[config.mk]
export PLATFORM = asap7
export DESIGN_NAME = reaction_game_ctrl
export DESIGN_NICKNAME = d
export VERILOG_FILES = /design/src/rtl/game_pkg.sv /design/src/rtl/edge_sync.sv /design/src/rtl/reaction_game_ctrl.sv
export SDC_FILE = /design/constraint.sdc
export NUM_CORES = 1
export LEC_CHECK = 0
export BUFFER_PORTS_ARGS = -buffer_cell BUFx4_ASAP7_75t_R
export CAP_MARGIN = 20
export CORE_MARGIN = 1.2
export CORE_UTILIZATION = 42
export CORNER = TC
export CTS_CLUSTER_DIAMETER = 50
export DETAILED_ROUTE_END_ITERATION = 6
export GPL_TIMING_DRIVEN = 0
export PLACE_DENSITY = 0.63
export SETUP_SLACK_MARGIN = 50.0
export SLEW_MARGIN = 40
export SYNTH_ARGS = -nofsm -noshare
export SYNTH_HDL_FRONTEND = slang
export SYNTH_HIERARCHICAL = 1
export SYNTH_MINIMUM_KEEP_SIZE = 0
export SYNTH_SLANG_ARGS = --single-unit
[constraint.sdc]
# times in ps, capacitances in fF
create_clock -name clk -period 650 [get_ports clk]
set_input_delay 97.5 -clock clk [delete_from_list [all_inputs] [get_ports clk]]
set_output_delay 97.5 -clock clk [all_outputs]
set_load 0.5 [all_outputs]
[src/rtl/game_pkg.sv]
// rtl/game_pkg.sv - states, segment codes and BCD limit shared by the reaction game
package game_pkg;

  typedef enum logic [2:0] {
    IDLE      = 3'd0,
    ARM       = 3'd1,
    WAIT_RAND = 3'd2,
    WAIT_USER = 3'd3,
    SHOW      = 3'd4,
    FAULT     = 3'd5,
    SUMMARY   = 3'd6
  } state_t;

  localparam logic [24:0] BLANK     = 25'h1FFFFFF;
  localparam logic [24:0] FAULT_MSG = 25'h0E38E3F;
  localparam logic [63:0] BCD_MAX   = {16{4'h9}};

endpackage

[src/rtl/edge_sync.sv]
// rtl/edge_sync.sv - 2-flop synchroniser with a one-cycle edge pulse per bit
module edge_sync #(
  parameter int         W    = 1,
  parameter bit         RISE = 1'b1,
  parameter logic [W-1:0] INIT = '0
) (
  input  logic         clk,
  input  logic         rst,
  input  logic [W-1:0] d,
  output logic [W-1:0] level,
  output logic [W-1:0] pulse
);

  logic [W-1:0] s1, s2, s3;

  always_ff @(posedge clk or posedge rst) begin
    if (rst) begin
      s1 <= INIT;
      s2 <= INIT;
      s3 <= INIT;
    end else begin
      s1 <= d;
      s2 <= s1;
      s3 <= s2;
    end
  end

  assign level = s2;
  assign pulse = RISE ? (s2 & ~s3) : (~s2 & s3);

endmodule

[src/rtl/reaction_game_ctrl.sv]
// rtl/reaction_game_ctrl.sv - multi-round reaction game FSM driving counter reset, LEDs and display
module reaction_game_ctrl
  import game_pkg::*;
#(
  parameter int N_SW    = 10,
  parameter int CNT_W   = 20,
  parameter int RAND_W  = 15,
  parameter int ROUNDS  = 4,
  parameter int TIMEOUT = 50000
) (
  input  logic              clk,
  input  logic              rst,
  input  logic              start_n,
  input  logic [N_SW-1:0]   sw,
  input  logic [RAND_W-1:0] rand_num,
  input  logic [CNT_W-1:0]  count,
  input  logic [CNT_W-1:0]  count_binary,
  input  logic [24:0]       go_msg,
  output logic              clreset,
  output logic [25:0]       display,
  output logic [N_SW-1:0]   led,
  output logic              false_start,
  output logic [3:0]        round_idx
);

  localparam logic [CNT_W-1:0] BCD_ALL9   = BCD_MAX[CNT_W-1:0];
  localparam logic [3:0]       TGT_LAST   = 4'(N_SW - 1);
  localparam logic [3:0]       ROUND_LAST = 4'(ROUNDS - 1);
  localparam logic [N_SW-1:0]  LED_ONE    = {{(N_SW-1){1'b0}}, 1'b1};

  state_t              state, state_d;
  logic                start, start_lvl_unused;
  logic [N_SW-1:0]     sw_s, sw_rise;
  logic [RAND_W-1:0]   rand_q, rand_d;
  logic [3:0]          tgt_idx, tgt_d, round_d;
  logic [CNT_W-1:0]    last_q, last_d, best_q, best_d;
  logic                clreset_d, false_start_d;
  logic [25:0]         display_d;
  logic [N_SW-1:0]     led_d;
  logic                rand_hit, timeout, user_hit;

  edge_sync #(.W(1), .RISE(1'b0), .INIT(1'b1)) u_start_sync (
    .clk(clk), .rst(rst), .d(start_n), .level(start_lvl_unused), .pulse(start)
  );

  edge_sync #(.W(N_SW), .RISE(1'b1), .INIT('0)) u_sw_sync (
    .clk(clk), .rst(rst), .d(sw), .level(sw_s), .pulse(sw_rise)
  );

  // While clreset is still high the counter value is stale, so neither compare may fire.
  assign rand_hit = !clreset && (32'(count_binary) == 32'(rand_q));
  assign timeout  = !clreset && (32'(count_binary) >= 32'(TIMEOUT));
  assign user_hit = sw_rise[tgt_idx];

  always_comb begin
    state_d       = state;
    rand_d        = rand_q;
    tgt_d         = tgt_idx;
    round_d       = round_idx;
    last_d        = last_q;
    best_d        = best_q;
    clreset_d     = 1'b1;
    display_d     = {1'b0, BLANK};
    led_d         = '0;
    false_start_d = 1'b0;
    case (state)
      IDLE: begin
        display_d = {1'b0, go_msg};
        if (start) begin
          round_d = '0;
          best_d  = BCD_ALL9;
          state_d = ARM;
        end
      end
      ARM: begin
        if (sw_s == '0) begin
          rand_d  = rand_num;
          state_d = WAIT_RAND;
        end
      end
      WAIT_RAND: begin
        clreset_d = 1'b0;
        tgt_d     = (tgt_idx == TGT_LAST) ? 4'd0 : tgt_idx + 4'd1;
        if (start) begin
          state_d = ARM;
        end else if (sw_rise != '0) begin
          state_d = FAULT;
        end else if (rand_hit) begin
          tgt_d     = tgt_idx;
          clreset_d = 1'b1;
          state_d   = WAIT_USER;
        end
      end
      WAIT_USER: begin
        clreset_d = 1'b0;
        led_d     = LED_ONE << tgt_idx;
        if (start) begin
          state_d = ARM;
        end else if (user_hit) begin
          last_d  = count;
          state_d = SHOW;
        end else if (timeout) begin
          last_d  = BCD_ALL9;
          state_d = SHOW;
        end
      end
      SHOW: begin
        display_d = {1'b1, 25'(last_q)};
        if (last_q < best_q) best_d = last_q;
        if (start) begin
          if (round_idx == ROUND_LAST) begin
            state_d = SUMMARY;
          end else begin
            round_d = round_idx + 4'd1;
            state_d = ARM;
          end
        end
      end
      FAULT: begin
        led_d         = '1;
        false_start_d = 1'b1;
        display_d     = {1'b0, FAULT_MSG};
        if (start) state_d = ARM;
      end
      SUMMARY: begin
        display_d = {1'b1, 25'(best_q)};
        if (start) state_d = IDLE;
      end
      default: state_d = IDLE;
    endcase
  end

  always_ff @(posedge clk or posedge rst) begin
    if (rst) begin
      state       <= IDLE;
      rand_q      <= '0;
      tgt_idx     <= '0;
      round_idx   <= '0;
      last_q      <= '0;
      best_q      <= BCD_ALL9;
      clreset     <= 1'b1;
      display     <= {1'b0, BLANK};
      led         <= '0;
      false_start <= 1'b0;
    end else begin
      state       <= state_d;
      rand_q      <= rand_d;
      tgt_idx     <= tgt_d;
      round_idx   <= round_d;
      last_q      <= last_d;
      best_q      <= best_d;
      clreset     <= clreset_d;
      display     <= display_d;
      led         <= led_d;
      false_start <= false_start_d;
    end
  end

endmodule
[asap7_excerpts/config.mk]
# From asap7/config.mk (excerpt)
# The design's config.mk overrides what is set with ?=.
export DONT_USE_CELLS          = *x1p*_ASAP7* *xp*_ASAP7*
export DONT_USE_CELLS          += SDF* ICG*
export MIN_ROUTING_LAYER       ?= M2
export MIN_CLK_ROUTING_LAYER   ?= M4
export MAX_ROUTING_LAYER       ?= M7
[asap7_excerpts/tech.lef]
# From asap7/lef/asap7_tech_1x_201209.lef (excerpt)
LAYER M2
  TYPE ROUTING ;
  DIRECTION HORIZONTAL ;
  WIDTH 0.018 ;
  PITCH 0.045 0.036 ;
END M2
LAYER M3
  TYPE ROUTING ;
  DIRECTION VERTICAL ;
  PITCH 0.036 ;
  WIDTH 0.018 ;
END M3
LAYER M4
  TYPE ROUTING ;
  DIRECTION HORIZONTAL ;
  PITCH 0.048 ;
  WIDTH 0.024 ;
END M4
LAYER M5
  TYPE ROUTING ;
  DIRECTION VERTICAL ;
  PITCH 0.048 ;
  WIDTH 0.024 ;
END M5
LAYER M6
  TYPE ROUTING ;
  DIRECTION HORIZONTAL ;
  PITCH 0.064 ;
  WIDTH 0.032 ;
END M6
LAYER M7
  TYPE ROUTING ;
  DIRECTION VERTICAL ;
  PITCH 0.064 ;
  WIDTH 0.032 ;
  TYPE ROUTING ;
  DIRECTION VERTICAL ;
END M7
# From asap7/lef/asap7sc7p5t_28_R_1x_220121a.lef (excerpt)
SITE asap7sc7p5t
  CLASS CORE ;
  SIZE 0.054 BY 0.270 ;
END asap7sc7p5t
[asap7_excerpts/setRC.tcl]
# From asap7/setRC.tcl (excerpt)
# Resistance in kohm and capacitance in fF, per um of wire. Final timing uses extracted values instead.
set_layer_rc -layer M2 -resistance 4.62311E-02 -capacitance 1.84542E-01
set_layer_rc -layer M3 -resistance 3.63251E-02 -capacitance 1.53955E-01
set_layer_rc -layer M4 -resistance 2.03083E-02 -capacitance 1.89434E-01
set_layer_rc -layer M5 -resistance 1.93005E-02 -capacitance 1.71593E-01
set_layer_rc -layer M6 -resistance 1.18619E-02 -capacitance 1.76146E-01
set_layer_rc -layer M7 -resistance 1.25311E-02 -capacitance 1.47030E-01
set_wire_rc -signal -resistance 3.23151E-02 -capacitance 1.73323E-01
set_wire_rc -clock -resistance 5.13971E-02 -capacitance 1.44549E-01
[asap7_excerpts/cells.lib]
/* Excerpt of the cell library that the flow read, with its values unchanged. Cells: for some kinds
   of gate, the type with the most instances after synthesis of the first run. Some cells of the
   worst setup path after layout of the first run are included. Some of that path's arcs have their
   delay table, in full. The other tables are samples, cut to their first index points. All files
   have the units and conditions of the first. Everything else is left out. */
/* asap7/lib/NLDM/asap7sc7p5t_INVBUF_RVT_TT_nldm_220122.lib.gz */
library (asap7sc7p5t_INVBUF_RVT_TT_nldm_211120) {
  delay_model : table_lookup;
  capacitive_load_unit (1,ff);
  leakage_power_unit : "1pW";
  time_unit : "1ps";
  voltage_unit : "1V";
  nom_temperature : 25;
  nom_voltage : 0.7;
  operating_conditions (PVT_0P7V_25C) {
    process : 1;
    temperature : 25;
    voltage : 0.7;
  }
  cell (INVx1_ASAP7_75t_R) {
    area : 0.04374;
    leakage_power () {
      value : 51.1588;
    }
    pin (Y) {
      direction : output;
      function : "!A";
    }
    pin (A) {
      direction : input;
      capacitance : 0.619928;
      rise_capacitance : 0.619928;
      fall_capacitance : 0.619647;
    }
  }
}
/* asap7/lib/NLDM/asap7sc7p5t_OA_RVT_TT_nldm_211120.lib.gz */
library (asap7sc7p5t_OA_RVT_TT_nldm_211120) {
  cell (OA21x2_ASAP7_75t_R) {
    area : 0.10206;
    leakage_power () {
      value : 177.822;
    }
    pin (Y) {
      direction : output;
      function : "(A1 * B) + (A2 * B)";
    }
    pin (A1) {
      direction : input;
      capacitance : 0.554684;
      rise_capacitance : 0.547145;
      fall_capacitance : 0.554684;
    }
    pin (A2) {
      direction : input;
      capacitance : 0.584891;
      rise_capacitance : 0.583924;
      fall_capacitance : 0.584891;
    }
    pin (B) {
      direction : input;
      capacitance : 0.572654;
      rise_capacitance : 0.572654;
      fall_capacitance : 0.565111;
    }
  }
}
/* asap7/lib/NLDM/asap7sc7p5t_SEQ_RVT_TT_nldm_220123.lib */
library (asap7sc7p5t_SEQ_RVT_TT_nldm_220123) {
  lu_table_template (delay_template_7x7) {
    variable_1 : input_net_transition;
    variable_2 : total_output_net_capacitance;
  }
  power_lut_template (passive_power_template_7x1) {
    variable_1 : input_transition_time;
  }
  cell (DFFASRHQNx1_ASAP7_75t_R) {
    area : 0.37908;
    leakage_power () {
      value : 288.555;
    }
    pin (QN) {
      direction : output;
      function : "IQN";
      timing () {
        related_pin : "CLK";
        timing_sense : non_unate;
        timing_type : rising_edge;
        cell_fall (delay_template_7x7) {
          index_1 ("5, 10, 20, 40, 80, 160, 320");
          index_2 ("0.72, 1.44, 2.88, 5.76, 11.52, 23.04, 46.08");
          values ( \
            "52.3163, 58.133, 67.2161, 80.6453, 102.26, 141.037, 216.121", \
            "54.0278, 59.8579, 68.9454, 82.3745, 103.994, 142.767, 217.848", \
            "57.3852, 63.2169, 72.3062, 85.7377, 107.359, 146.133, 221.215", \
            "63.0432, 68.8819, 77.9739, 91.4094, 113.046, 151.79, 226.828", \
            "71.2421, 77.1001, 86.1947, 99.6339, 121.274, 160.028, 235.072", \
            "82.509, 88.3227, 97.4044, 110.844, 132.466, 171.227, 246.26", \
            "97.6352, 103.419, 112.47, 125.896, 147.549, 186.348, 261.403" \
          );
        }
      }
    }
    pin (CLK) {
      direction : input;
      capacitance : 0.462899;
      rise_capacitance : 0.462899;
      fall_capacitance : 0.461096;
      internal_power () {
        when : "(!D * !RESETN * !SETN * !QN)";
        rise_power (passive_power_template_7x1) {
          index_1 ("5, 10");
          values ( \
            "0.267014, 0.264108" \
          );
        }
      }
    }
    pin (D) {
      direction : input;
      capacitance : 0.561679;
      rise_capacitance : 0.561679;
      fall_capacitance : 0.558755;
    }
    pin (RESETN) {
      direction : input;
      capacitance : 0.73979;
      rise_capacitance : 0.73979;
      fall_capacitance : 0.737324;
    }
    pin (SETN) {
      direction : input;
      capacitance : 1.07945;
      rise_capacitance : 1.07724;
      fall_capacitance : 1.07945;
    }
    ff (IQN,IQNN) {
      clear : "!SETN";
      clocked_on : "CLK";
      next_state : "!D";
      preset : "!RESETN";
    }
  }
}
/* asap7/lib/NLDM/asap7sc7p5t_SIMPLE_RVT_TT_nldm_211120.lib.gz */
library (asap7sc7p5t_SIMPLE_RVT_TT_nldm_211120) {
  lu_table_template (delay_template_7x7_x1) {
    variable_1 : input_net_transition;
    variable_2 : total_output_net_capacitance;
  }
  cell (NAND2x1_ASAP7_75t_R) {
    area : 0.08748;
    leakage_power () {
      value : 91.2355;
    }
    pin (Y) {
      direction : output;
      function : "(!A) + (!B)";
    }
    pin (A) {
      direction : input;
      capacitance : 0.990183;
      rise_capacitance : 0.990183;
      fall_capacitance : 0.953971;
    }
    pin (B) {
      direction : input;
      capacitance : 0.990331;
      rise_capacitance : 0.988843;
      fall_capacitance : 0.990331;
    }
  }
  cell (OR4x1_ASAP7_75t_R) {
    area : 0.10206;
    leakage_power () {
      value : 88.8269;
    }
    pin (Y) {
      direction : output;
      function : "(A) + (B) + (C) + (D)";
    }
    pin (A) {
      direction : input;
      capacitance : 0.596175;
      rise_capacitance : 0.596175;
      fall_capacitance : 0.592498;
    }
    pin (B) {
      direction : input;
      capacitance : 0.551855;
      rise_capacitance : 0.541074;
      fall_capacitance : 0.551855;
    }
    pin (C) {
      direction : input;
      capacitance : 0.547777;
      rise_capacitance : 0.537029;
      fall_capacitance : 0.547777;
    }
    pin (D) {
      direction : input;
      capacitance : 0.567232;
      rise_capacitance : 0.554792;
      fall_capacitance : 0.567232;
    }
  }
  cell (OR4x2_ASAP7_75t_R) {
    area : 0.11664;
    pin (Y) {
      direction : output;
      function : "(A) + (B) + (C) + (D)";
      timing () {
        related_pin : "A";
        timing_sense : positive_unate;
        timing_type : combinational;
        cell_rise (delay_template_7x7_x1) {
          index_1 ("5, 10, 20, 40, 80, 160, 320");
          index_2 ("1.44, 2.88, 5.76, 11.52, 23.04, 46.08, 92.16");
          values ( \
            "15.4804, 18.7416, 24.6817, 36.1625, 59.016, 104.618, 195.765", \
            "17.2431, 20.4442, 26.4091, 37.9603, 60.8184, 106.446, 197.606", \
            "20.5251, 23.7568, 29.701, 41.2175, 63.9977, 109.608, 200.765", \
            "25.3456, 28.6237, 34.6682, 46.2417, 69.125, 114.75, 205.911", \
            "31.7413, 35.2147, 41.234, 52.8053, 75.7383, 121.315, 212.473", \
            "39.7934, 43.5042, 49.6961, 61.2281, 84.0811, 129.854, 220.993", \
            "48.8086, 53.0766, 59.7004, 71.3021, 94.0465, 139.666, 231.303" \
          );
        }
      }
    }
    pin (A) {
      direction : input;
      capacitance : 0.594252;
      rise_capacitance : 0.594252;
      fall_capacitance : 0.593237;
    }
    pin (B) {
      direction : input;
      capacitance : 0.551577;
      rise_capacitance : 0.539858;
      fall_capacitance : 0.551577;
    }
    pin (C) {
      direction : input;
      capacitance : 0.548324;
      rise_capacitance : 0.536945;
      fall_capacitance : 0.548324;
    }
    pin (D) {
      direction : input;
      capacitance : 0.565738;
      rise_capacitance : 0.553435;
      fall_capacitance : 0.565738;
    }
  }
}
# Word-level counts from Yosys, hierarchy flattened
# Index checks and enable logic that the tools add are counted.
# W data, S select, Z words.
dict set report word_totals {
  ff_bits 137
  input_bits 93
  out_inout_bits 42
}
dict set report classes {
  addsub 2
  order_cmp 3
  eq_ne 19
  shifts 1
  mux 34
  n_bitwise 5
  reduce_logical 15
}
# op count
set ops {}
lappend ops {{$pmux W26 S4} 1}
lappend ops {{$mux W20} 4}
lappend ops {{$pmux W20 S2} 1}
lappend ops {{$mux W3} 11}
lappend ops {{$mux W4} 7}
lappend ops {{$eq A20 B15 Y1} 1}
lappend ops {{$ge A20 B16 Y1 const B} 1}
lappend ops {{$lt A20 B20 Y1} 1}
lappend ops {{$pmux W10 S2} 1}
lappend ops {{$pmux W3 S6} 1}
lappend ops {{$ne A2 B2 Y1 const B} 6}
lappend ops {{$and A10 B10 Y10} 1}
lappend ops {{$logic_not A10 Y1} 1}
lappend ops {{$not A10 Y10} 1}
lappend ops {{$reduce_bool A10 Y1} 1}
lappend ops {{$shl A1 B4 Y10 const A} 1}
lappend ops {{$eq A3 B3 Y1 const B} 3}
lappend ops {{$add A4 B1 Y4 const B} 2}
lappend ops {{$ne A4 B4 Y1 const B} 2}
lappend ops {{$pmux W4 S2} 1}
lappend ops {{$eq A3 B2 Y1 const B} 2}
lappend ops {{$reduce_and A3 Y1} 2}
lappend ops {{$reduce_and A6 Y1} 1}
lappend ops {{$lt A4 B5 Y1 const B} 1}
lappend ops {{other kinds (17)} 25}

# Logic depth before layout (Yosys ltp)
# Gate-level depths: netlist of the first run.
dict set report depth {
  depth_word 7
  depth_mapped 10
  depth_no_buf 9
}

# Hierarchy
# Netlist of the first run, hierarchy kept.
# mod instances cells_each area_each_um2 seq_area_each_um2
set modules_own_cells {}
lappend modules_own_cells {reaction_game_ctrl 1 623 88.880 39.424}
lappend modules_own_cells {{edge_sync (u_sw_sync)} 1 62 14.230 11.372}
lappend modules_own_cells {{edge_sync (u_start_sync)} 1 8 1.502 1.137}

# Worst setup path before layout of the first run
# No wires, ideal clock.
dict set report synth_timing {
  path_kind {input port to flip-flop}
  start {input port count_binary[17]}
  end {register tgt_idx[3]}
  setup_time_ps 27.2
  t_arrival_ps 328.2
  slack_ps 294.7
  stages 7
  path_buffers 0
  path_cell_list {OR4x1 -> OR4x1 -> OR5x1 -> OR4x1 -> AND3x2 -> OA21x2 -> OAI22x1}
}
dict set report synth_via {
  elab_chain_cells 4
}
# item line
set synth_lines {}
lappend synth_lines {{from (decl)} reaction_game_ctrl.sv:17} ;# input logic [CNT_W-1:0] count_binary,
lappend synth_lines {{$eq A20 B15 Y1} reaction_game_ctrl.sv:51} ;# assign rand_hit = !clreset && (32'(count_binary) == 32'(rand_q));
lappend synth_lines {{$logic_and A1 B1 Y1} reaction_game_ctrl.sv:51}
lappend synth_lines {{$ne A3 B2 Y1 (no source line)} -}
lappend synth_lines {{$reduce_and A2 Y1 (no source line)} -}
lappend synth_lines {{to (signal assigned)} reaction_game_ctrl.sv:148} ;# tgt_idx <= tgt_d;
lappend synth_lines {{to (decl)} reaction_game_ctrl.sv:35} ;# logic [3:0] tgt_idx, tgt_d, round_d;
# No other way between the ends.
# A chain may end at the register's enable or synchronous reset.

# Final worst setup path of the first run
dict set report layout_timing {
  start {register last_q[18]}
  end {register best_q[4]}
}
dict set report layout_via {
  elab_chain_cells 3
}
# item line
set layout_lines {}
lappend layout_lines {{from (decl)} reaction_game_ctrl.sv:36} ;# logic [CNT_W-1:0] last_q, last_d, best_q, best_d;
lappend layout_lines {{from (signal assigned)} reaction_game_ctrl.sv:150} ;# last_q <= last_d;
lappend layout_lines {{$lt A20 B20 Y1} reaction_game_ctrl.sv:109} ;# if (last_q < best_q) best_d = last_q;
lappend layout_lines {{$ne A2 B2 Y1 (no source line)} -}
lappend layout_lines {{$reduce_and A3 Y1 (no source line)} -}
lappend layout_lines {{to (signal assigned)} reaction_game_ctrl.sv:151} ;# best_q <= best_d;
lappend layout_lines {{to (decl)} reaction_game_ctrl.sv:36}
# No other way between the ends.

# Use of the excerpt's cells after synthesis of the first run
# cell count area_um2
set synth_cell_usage {}
lappend synth_cell_usage {DFFASRHQNx1 137 51.934}
lappend synth_cell_usage {INVx1 96 4.199}
lappend synth_cell_usage {NAND2x1 48 4.199}
lappend synth_cell_usage {OA21x2 45 4.593}
lappend synth_cell_usage {OR4x1 37 3.776}
lappend synth_cell_usage {OR4x2 2 0.233}
lappend synth_cell_usage {{types not in the excerpt (35)} 328 35.677}
lappend synth_cell_usage {{all cells} 693 104.612}

# Slew, load and delay along the final worst setup path of the first run
# Extracted parasitics: loads include the wires, and delays are computed at the effective capacitance, not at the whole load.
dict set report layout_path_start {
  path_kind {flip-flop to flip-flop}
  launch_clk_at_ps 83.4
}
# cell pins edges wire_delay_in_ps in_slew_ps fanout output_load_fF cell_delay_ps t_out_ps
set layout_arcs {}
lappend layout_arcs {DFFASRHQNx1 {CLK to QN} {rise to fall} 0.0 16.5 5 5.45 82.7 166.1}
lappend layout_arcs {XNOR2x2 {B to Y} {fall to rise} 1.0 56.6 2 1.39 40.4 207.4}
lappend layout_arcs {AND4x1 {D to Y} {rise to rise} 0.1 13.4 2 1.54 35.6 243.2}
lappend layout_arcs {AND5x1 {A to Y} {rise to rise} 0.1 21.7 2 1.50 41.5 284.7}
lappend layout_arcs {AND4x1 {D to Y} {rise to rise} 0.2 22.8 1 1.03 34.2 319.1}
lappend layout_arcs {OR4x2 {A to Y} {rise to rise} 0.1 17.2 3 3.02 22.9 342.2}
lappend layout_arcs {BUFx3 {A to Y} {rise to rise} 0.4 17.6 10 7.50 27.9 370.5}
lappend layout_arcs {OR4x1 {C to Y} {rise to rise} 1.6 27.8 1 0.73 21.2 393.3}
lappend layout_arcs {OA21x2 {B to Y} {rise to rise} 0.1 10.6 1 0.72 21.2 414.6}
dict set report layout_capture {
  t_arrival_ps 414.7
  t_required_ps 713.4
  slack_ps 298.7
}

==> results of run 1 <==
[final timing paths]
kind / start / endpoint / depth (start not counted)
worst min register to register: u_sw_sync/s1[2] / u_sw_sync/level[2] / 1
worst max-delay path: last_q[18] / best_q[4] / 8
worst max register to register: last_q[18] / best_q[4] / 8
worst min-delay path: sw[7] / u_sw_sync/s1[7] / 1
max in group asynchronous: rst / display[14] / 4
min in group asynchronous: rst / round_idx[0] / 2
[layout by cell type (no fill, tap or decap), types with 10 or more instances in the layout]
cell         netlist  layout
BUFx2             29      29
AO21x1            37      37
OA22x2            12      12
INVx4             11      15
BUFx10             0      17
TIEHIx1            3     137
AO22x1            14      14
AND2x2            25      25
AND3x1            25      25
NOR2x1            25      25
XNOR2x2           26      26
AND2x4            10      10
OAI21x1           24      24
OR4x1             37      37
OA21x2            45      45
BUFx4              0     135
DFFASRHQNx1      137     137
INVx1             96      94
OA211x2           20      20
NAND2x1           48      48
AOI21x1           14      14
[metal layers]
| metal | global-route usage [%] | up-vias | wire length, um |
|---|---|---|---|
| M7 | 0 | - | 0 |
| M6 | 0 | 0 | 0 |
| M5 | 2.68 | 0 | 80 |
| M4 | 2.60 | 73 | 251 |
| M3 | 14.7 | 491 | 1000 |
| M2 | 22.9 | 4170 | 1020 |
| M1 | - | 2792 | - |
[per-stage QoR]
step           hold slack (ps)  setup WS, ps  utilization (%)
6_report                  21.8           299             55.2
2_1_floorplan             46.6          95.6                -
3_5_place_dp              46.9           258             53.1
3_3_place_gp              46.6         -58.1             52.7
5_1_grt                   16.6           292             55.2
4_1_cts                   19.2           301             55.2
[kinds of logic (layout without fill, tap and decap cells)]
kind of cell / Yosys count / count (layout) / synth area share [%]
fa+ha+maj: 1 / 1 / 0.125
buf+inv: 142 / 310 / 7.51
flops: 137 / 137 / 49.6
compound gates: 182 / 182 / 20.1
simple gates: 202 / 202 / 18.6
xor+xnor: 26 / 26 / 3.99
other cells: 3 / 137 / 0.125
[cell type report]
cell class	instances	area [um^2]
clock buffer	18	3.57
buffer	35	2.70
multi-input combinational	411	44.7
inverter	107	5.22
timing repair buffer	137	14.6
fill	1348	108
tie	137	5.99
clock inverter	13	1.37
sequential	137	51.9
tap	114	3.32
[state kept, by name (all words and copies together) (netlist names), 10 cells and up]
register / cells
led: 10
u_sw_sync/s3: 10
rand_q: 15
best_q: 20
u_sw_sync/s1: 10
u_sw_sync/level: 10
last_q: 20
display: 26
[power groups by stage]
| stage | registers (uW) | clock network (uW) | logic [uW] |
|---|---|---|---|
| after floorplan | 392 | 0 | 434 |
| after global placement | 409 | 0 | 552 |
| after detailed placement | 408 | 0 | 556 |
| after CTS | 402 | 234 | 558 |
| after global routing | 408 | 242 | 585 |
| final | 404 | 231 | 557 |
[synthesized netlist by cell type (2+ instances only)]
master	n
DFFASRHQNx1	137
OR2x2	6
AOI211x1	3
OA22x2	12
TIEHIx1	3
BUFx2	29
AND2x4	10
OA221x2	3
NOR2x1	25
INVx4	11
AOI21x1	14
AND4x1	6
AND3x1	25
AO22x1	14
BUFx3	5
OAI22x1	2
OR3x1	6
OA211x2	20
NOR3x1	2
INVx1	96
AOI22x1	2
OA21x2	45
AND2x2	25
OR5x1	6
AO33x2	2
OR4x2	2
NAND2x1	48
AO21x1	37
XNOR2x2	26
OR4x1	37
OAI21x1	24
==> results.sh, run 1 <==
export IMPL_cts_made_buffers=17
export IMPL_ys_types=41
export IMPL_via_count=7526
export IMPL_yosys_area_top_type="DFFASRHQNx1"
export IMPL_comb_power_share_pct=46.7
export IMPL_ir_worst_vdd_uv=3060
export IMPL_internal_power_uw=748
export IMPL_fmax_ghz=2.85
export IMPL_grt_overflow_total=0
export IMPL_hold_viol=0
export IMPL_cpMostUsedCell="AND4x1"
export IMPL_netSwitchingFraction_pct=37.2
export IMPL_cts_tree="done"
export IMPL_period_minus_slack_ps=351
export IMPL_seqPwrFrac_pct=33.9
export IMPL_cap_violations=0
export IMPL_fin_area_um2=133
export IMPL_syn_mean_instance_area_um2=0.151
export IMPL_setup_viol=0
export IMPL_critPathCaptureType="flop"
export IMPL_wl_per_cell_um=2.12
export IMPL_crit_buf_inv=1
export IMPL_async_reset_ff_share_pct=100
export IMPL_period_share_pct=54.0
export IMPL_layout_drive_gt1_share_pct=37.6
export IMPL_ios=135
export IMPL_row_count=57
export IMPL_port_buffers=134
export IMPL_gp_congestion=0.575
export IMPL_area_growth_pct=27.6
export IMPL_critPathLaunchType="flop"
export IMPL_clk_latency_ps=84
export IMPL_grt_use_total_pct=8.62
export IMPL_die_w_um=18.2
export IMPL_synthCells=693
export IMPL_post_cts_setup_buffers=0
export IMPL_root_buffer="BUFx4"
export IMPL_grt_pass1_wl_um=3570
export IMPL_fp_dieArea_um2=331
export IMPL_start_util_pct=43.3
export IMPL_worst_slew_pin_slew_ps=126
export IMPL_clock_sink_count=137
export IMPL_worst_path_largest_cell_delay_ps=83
export IMPL_p_per_area_nw_per_um2=8940
export IMPL_critPathMaxFanout=10
export IMPL_num_antenna_cells=0
export IMPL_fin_skew_ps=5.85
export IMPL_ant_nets=0
export IMPL_drc_errors=0
export IMPL_slew_headroom_pct=60.6
export IMPL_yosys_warnings=34
export IMPL_drtIter0Drc=170
export IMPL_clk_pin_slew_ps=16
export IMPL_status="finished clean"
export IMPL_drv_slew=0
export IMPL_hold_buffers=0
export IMPL_cts_max_level=4
export IMPL_finalSetupTns_ps=0
export IMPL_ys_seq_area_share_pct=49.6
export IMPL_ctsResizeCount=0
export IMPL_hpwl_um=1860
export IMPL_ys_seq_elements=137
export IMPL_p_leak_uw=0.0968
export IMPL_coreArea_um2=242
export IMPL_switching_power_uw=444
export IMPL_numPlacedInstances=1078
export IMPL_worstPathCellList="XNOR2x2 -> AND4x1 -> AND5x1 -> AND4x1 -> OR4x2 -> BUFx3 -> OR4x1 -> OA21x2"
export IMPL_grt_max_degree=34
export IMPL_syn_area_um2=105
export IMPL_power_frac_clock_pct=19.4
export IMPL_critPathArrivalTime_ps=415
export IMPL_synth_flop_cell="DFFASRHQNx1"
export IMPL_placed_area_um2=128
export IMPL_wl_um=2360
export IMPL_synth_area_leaders="DFFASRHQNx1 50%, OA21x2 4.4%, INVx1 4.0%, NAND2x1 4.0%, XNOR2x2 4.0%"
export IMPL_p_total_uw=1190
export IMPL_cts_buffer_depth=2
export IMPL_crit_required_ps=713
export IMPL_cp_slowest_cell="DFFASRHQNx1"
export IMPL_dr_pass1_iters=4
export IMPL_yosysTopAreaCellShare_pct=49.6
export IMPL_layout_cells_non_filler=1109
export IMPL_die_h_um=18.2
export IMPL_criticalPathCategory="flop to flop"
export IMPL_nNetsFinal=1076
export IMPL_via_per_inst=6.79
export IMPL_hp_class="input port to flop"
export IMPL_cp_top_family="simple AND/OR/NAND/NOR gates"
export IMPL_rsz0062_at_grt="no"
export IMPL_grt_pass1_vias=6645
export IMPL_reg2reg_slack_ps=299
Power figures use the tool's default switching activity.
==> inputs of run 2 (changes only) <==
--- a/config.mk
+++ b/config.mk
@@ -13,7 +13,7 @@
 export CTS_CLUSTER_DIAMETER = 50
 export DETAILED_ROUTE_END_ITERATION = 6
 export GPL_TIMING_DRIVEN = 0
-export PLACE_DENSITY = 0.63
+export PLACE_DENSITY = 0.65
 export SETUP_SLACK_MARGIN = 50.0
 export SLEW_MARGIN = 40
 export SYNTH_ARGS = -nofsm -noshare
==> constraint.sdc (replaced) <==
# times in ps, capacitances in fF
create_clock -name clk -period 300 [get_ports clk]
set_input_delay 45 -clock clk [delete_from_list [all_inputs] [get_ports clk]]
set_output_delay 45 -clock clk [all_outputs]
set_load 0.5 [all_outputs]
==> run 2 against run 1 <==
  * The flow now finishes with violations (negative setup slack)
  * First-iteration DRC count rose by 11%
  * Worst hold slack got worse by 17 ps
  * Sequential cell count did not move
  * Critical path depth did not move
  * Largest power group unchanged
==> results.sh, run 2 (synthesized netlist as in run 1, its figures left out) <==
export IMPL_fill_cells=1316
export IMPL_period_share_pct=115
export IMPL_wl_um=2540
export IMPL_drv_slew=0
export IMPL_hold_viol=0
export IMPL_clock_sink_count=137
export IMPL_ant_nets=0
export IMPL_grt_use_total_pct=9.18
export IMPL_grt_pass1_vias=7200
export IMPL_status="finished, violations left"
export IMPL_start_util_pct=43.3
export IMPL_root_buffer="BUFx4"
export IMPL_dr_pass1_iters=4
export IMPL_via_count=8104
export IMPL_gp_congestion=0.564
export IMPL_numPlacedInstances=1077
export IMPL_nNetsFinal=1199
export IMPL_slew_headroom_pct=59.2
export IMPL_reg2reg_depth=8
export IMPL_drtIter0Drc=189
export IMPL_criticalPathCategory="flop to flop"
export IMPL_coreArea_um2=242
export IMPL_via_per_inst=6.58
export IMPL_clk_pin_slew_ps=16
export IMPL_max_flop_register="display"
export IMPL_critPathArrivalTime_ps=409
export IMPL_p_leak_uw=0.115
export IMPL_critPathLaunchType="flop"
export IMPL_r2r_start="last_q[1]"
export IMPL_largest_reg_flops=26
export IMPL_violations="negative setup slack"
export IMPL_worst_slack_ps=-44.7
export IMPL_drc_errors=0
export IMPL_rsz0062_at_grt="yes"
export IMPL_holdPathStages=3
export IMPL_area_growth_pct=40.0
export IMPL_setup_viol=63
export IMPL_die_w_um=18.2
export IMPL_cap_violations=0
export IMPL_critPathCaptureType="flop"
export IMPL_min_from="count[1]"
export IMPL_row_count=57
export IMPL_critPathMaxFanout=5
export IMPL_grt_overflow_total=0
export IMPL_placed_area_um2=129
export IMPL_port_buffers=134
export IMPL_wl_per_cell_um=2.06
export IMPL_cts_max_level=4
export IMPL_period_minus_slack_ps=345
export IMPL_die_h_um=18.2
export IMPL_r2r_end="best_q[13]"
export IMPL_layout_drive_gt1_share_pct=47.9
export IMPL_fp_dieArea_um2=331
export IMPL_worst_slew_pin_slew_ps=131
export IMPL_fin_skew_ps=6.22
export IMPL_reg_largest_list="display (26), best_q (20), last_q (20)"
export IMPL_clk_latency_ps=86
export IMPL_min_to="last_q[1]"
export IMPL_cts_buffer_depth=2
export IMPL_reg2reg_slack_ps=-45
export IMPL_cts_made_buffers=17
export IMPL_p_per_area_nw_per_um2=18900
export IMPL_ios=135
export IMPL_hp_class="input port to flop"
export IMPL_hpwl_um=1860
export IMPL_grt_max_degree=44
export IMPL_crit_required_ps=364
export IMPL_num_antenna_cells=0
export IMPL_mostFrequentLayoutCells="137 x DFFASRHQNx1, 137 x TIEHIx1, 133 x BUFx4"
export IMPL_cts_tree="done"
export IMPL_fin_area_um2=146
export IMPL_utilization_pct=60.5
export IMPL_ir_worst_vdd_uv=6920
export IMPL_layout_cells_non_filler=1232
export IMPL_fmax_ghz=2.90
export IMPL_grt_pass1_wl_um=3810
export IMPL_fin_hold_ws_ps=4.61
==> run 2: changes by cell type in the layout (fill, tap and decap cells not counted), sizes merged <==
cell     change
BUF        +124
CKINVDC      -1
==> run 2: worst max path at each step <==
stage,to,slack [ps],from,cells past startpoint
global route,state[1],-47,rand_q[2],7
detailed placement,best_q[13],-43,last_q[18],8
finish,best_q[13],-45,last_q[1],8
floorplan,state[1],-16,u_sw_sync/level[8],9
global placement,best_q[13],-40,last_q[18],8
CTS,state[1],-34,u_sw_sync/level[7],9
==> run 2: final cells by class <==
cell class / count / area, um^2 / area share (%)
flip-flops and latches: 137 / 51.9 / 35.5
clock inverters: 12 / 1.12 / 0.767
well taps: 114 / 3.32 / 2.27
inverters: 107 / 5.39 / 3.68
clock buffers: 19 / 3.78 / 2.58
repair buffers: 260 / 24.7 / 16.8
multi-input cells: 411 / 46.6 / 31.8
plain buffers: 35 / 3.59 / 2.45
tie cells: 137 / 5.99 / 4.09
==> run 2: worst max-delay path, cell delays in order (launching register included) <==
cell	delay [ps]
DFFASRHQNx1	66
INVx1	21
OA211x2	42
OR4x1	36
AND4x1	19
OR4x2	58
BUFx3	31
OR4x1	41
OAI21x1	9
==> run 2: repair_timing <==
| action | in CTS | in global routing |
|---|---|---|
| gates resized for setup | 28 | 45 |
| pin swaps | 13 | 16 |
| endpoints found under the hold margin | 79 | 20 |
| gates cloned | 3 | 3 |
| setup buffers | 30 | 7 |
| hold buffers | 61 | 20 |
| endpoints found under the setup margin | 88 | 70 |
==> run 2: report_power, final <==
group	switching, uW	total, uW	internal [uW]
Combinational	644	1390	748
Sequential	142	860	718
Clock	236	518	282
Total	1020	2770	1750
==> run 2: through the flow <==
stage / setup WS (ps) / power [uW] / TNS, ps
after detailed placement: -42.8 / 2100 / -1383
after global routing: -46.8 / 2870 / -1888
after global placement: -39.9 / 2100 / -1388
final: -44.7 / 2770 / -1567
after CTS: -33.7 / 2730 / -1317
after floorplan: -15.6 / 1800 / -255
==> run 2: routing by layer <==
metal	global-route usage [%]	part of all wire, %	routed length, um	up-vias
M7	0	0	0	-
M6	0	0	0	0
M1	-	-	-	3038
M5	2.18	2.9	74	0
M3	16.7	45	1160	505
M4	2.99	11	283	82
M2	23.5	40	1030	4479
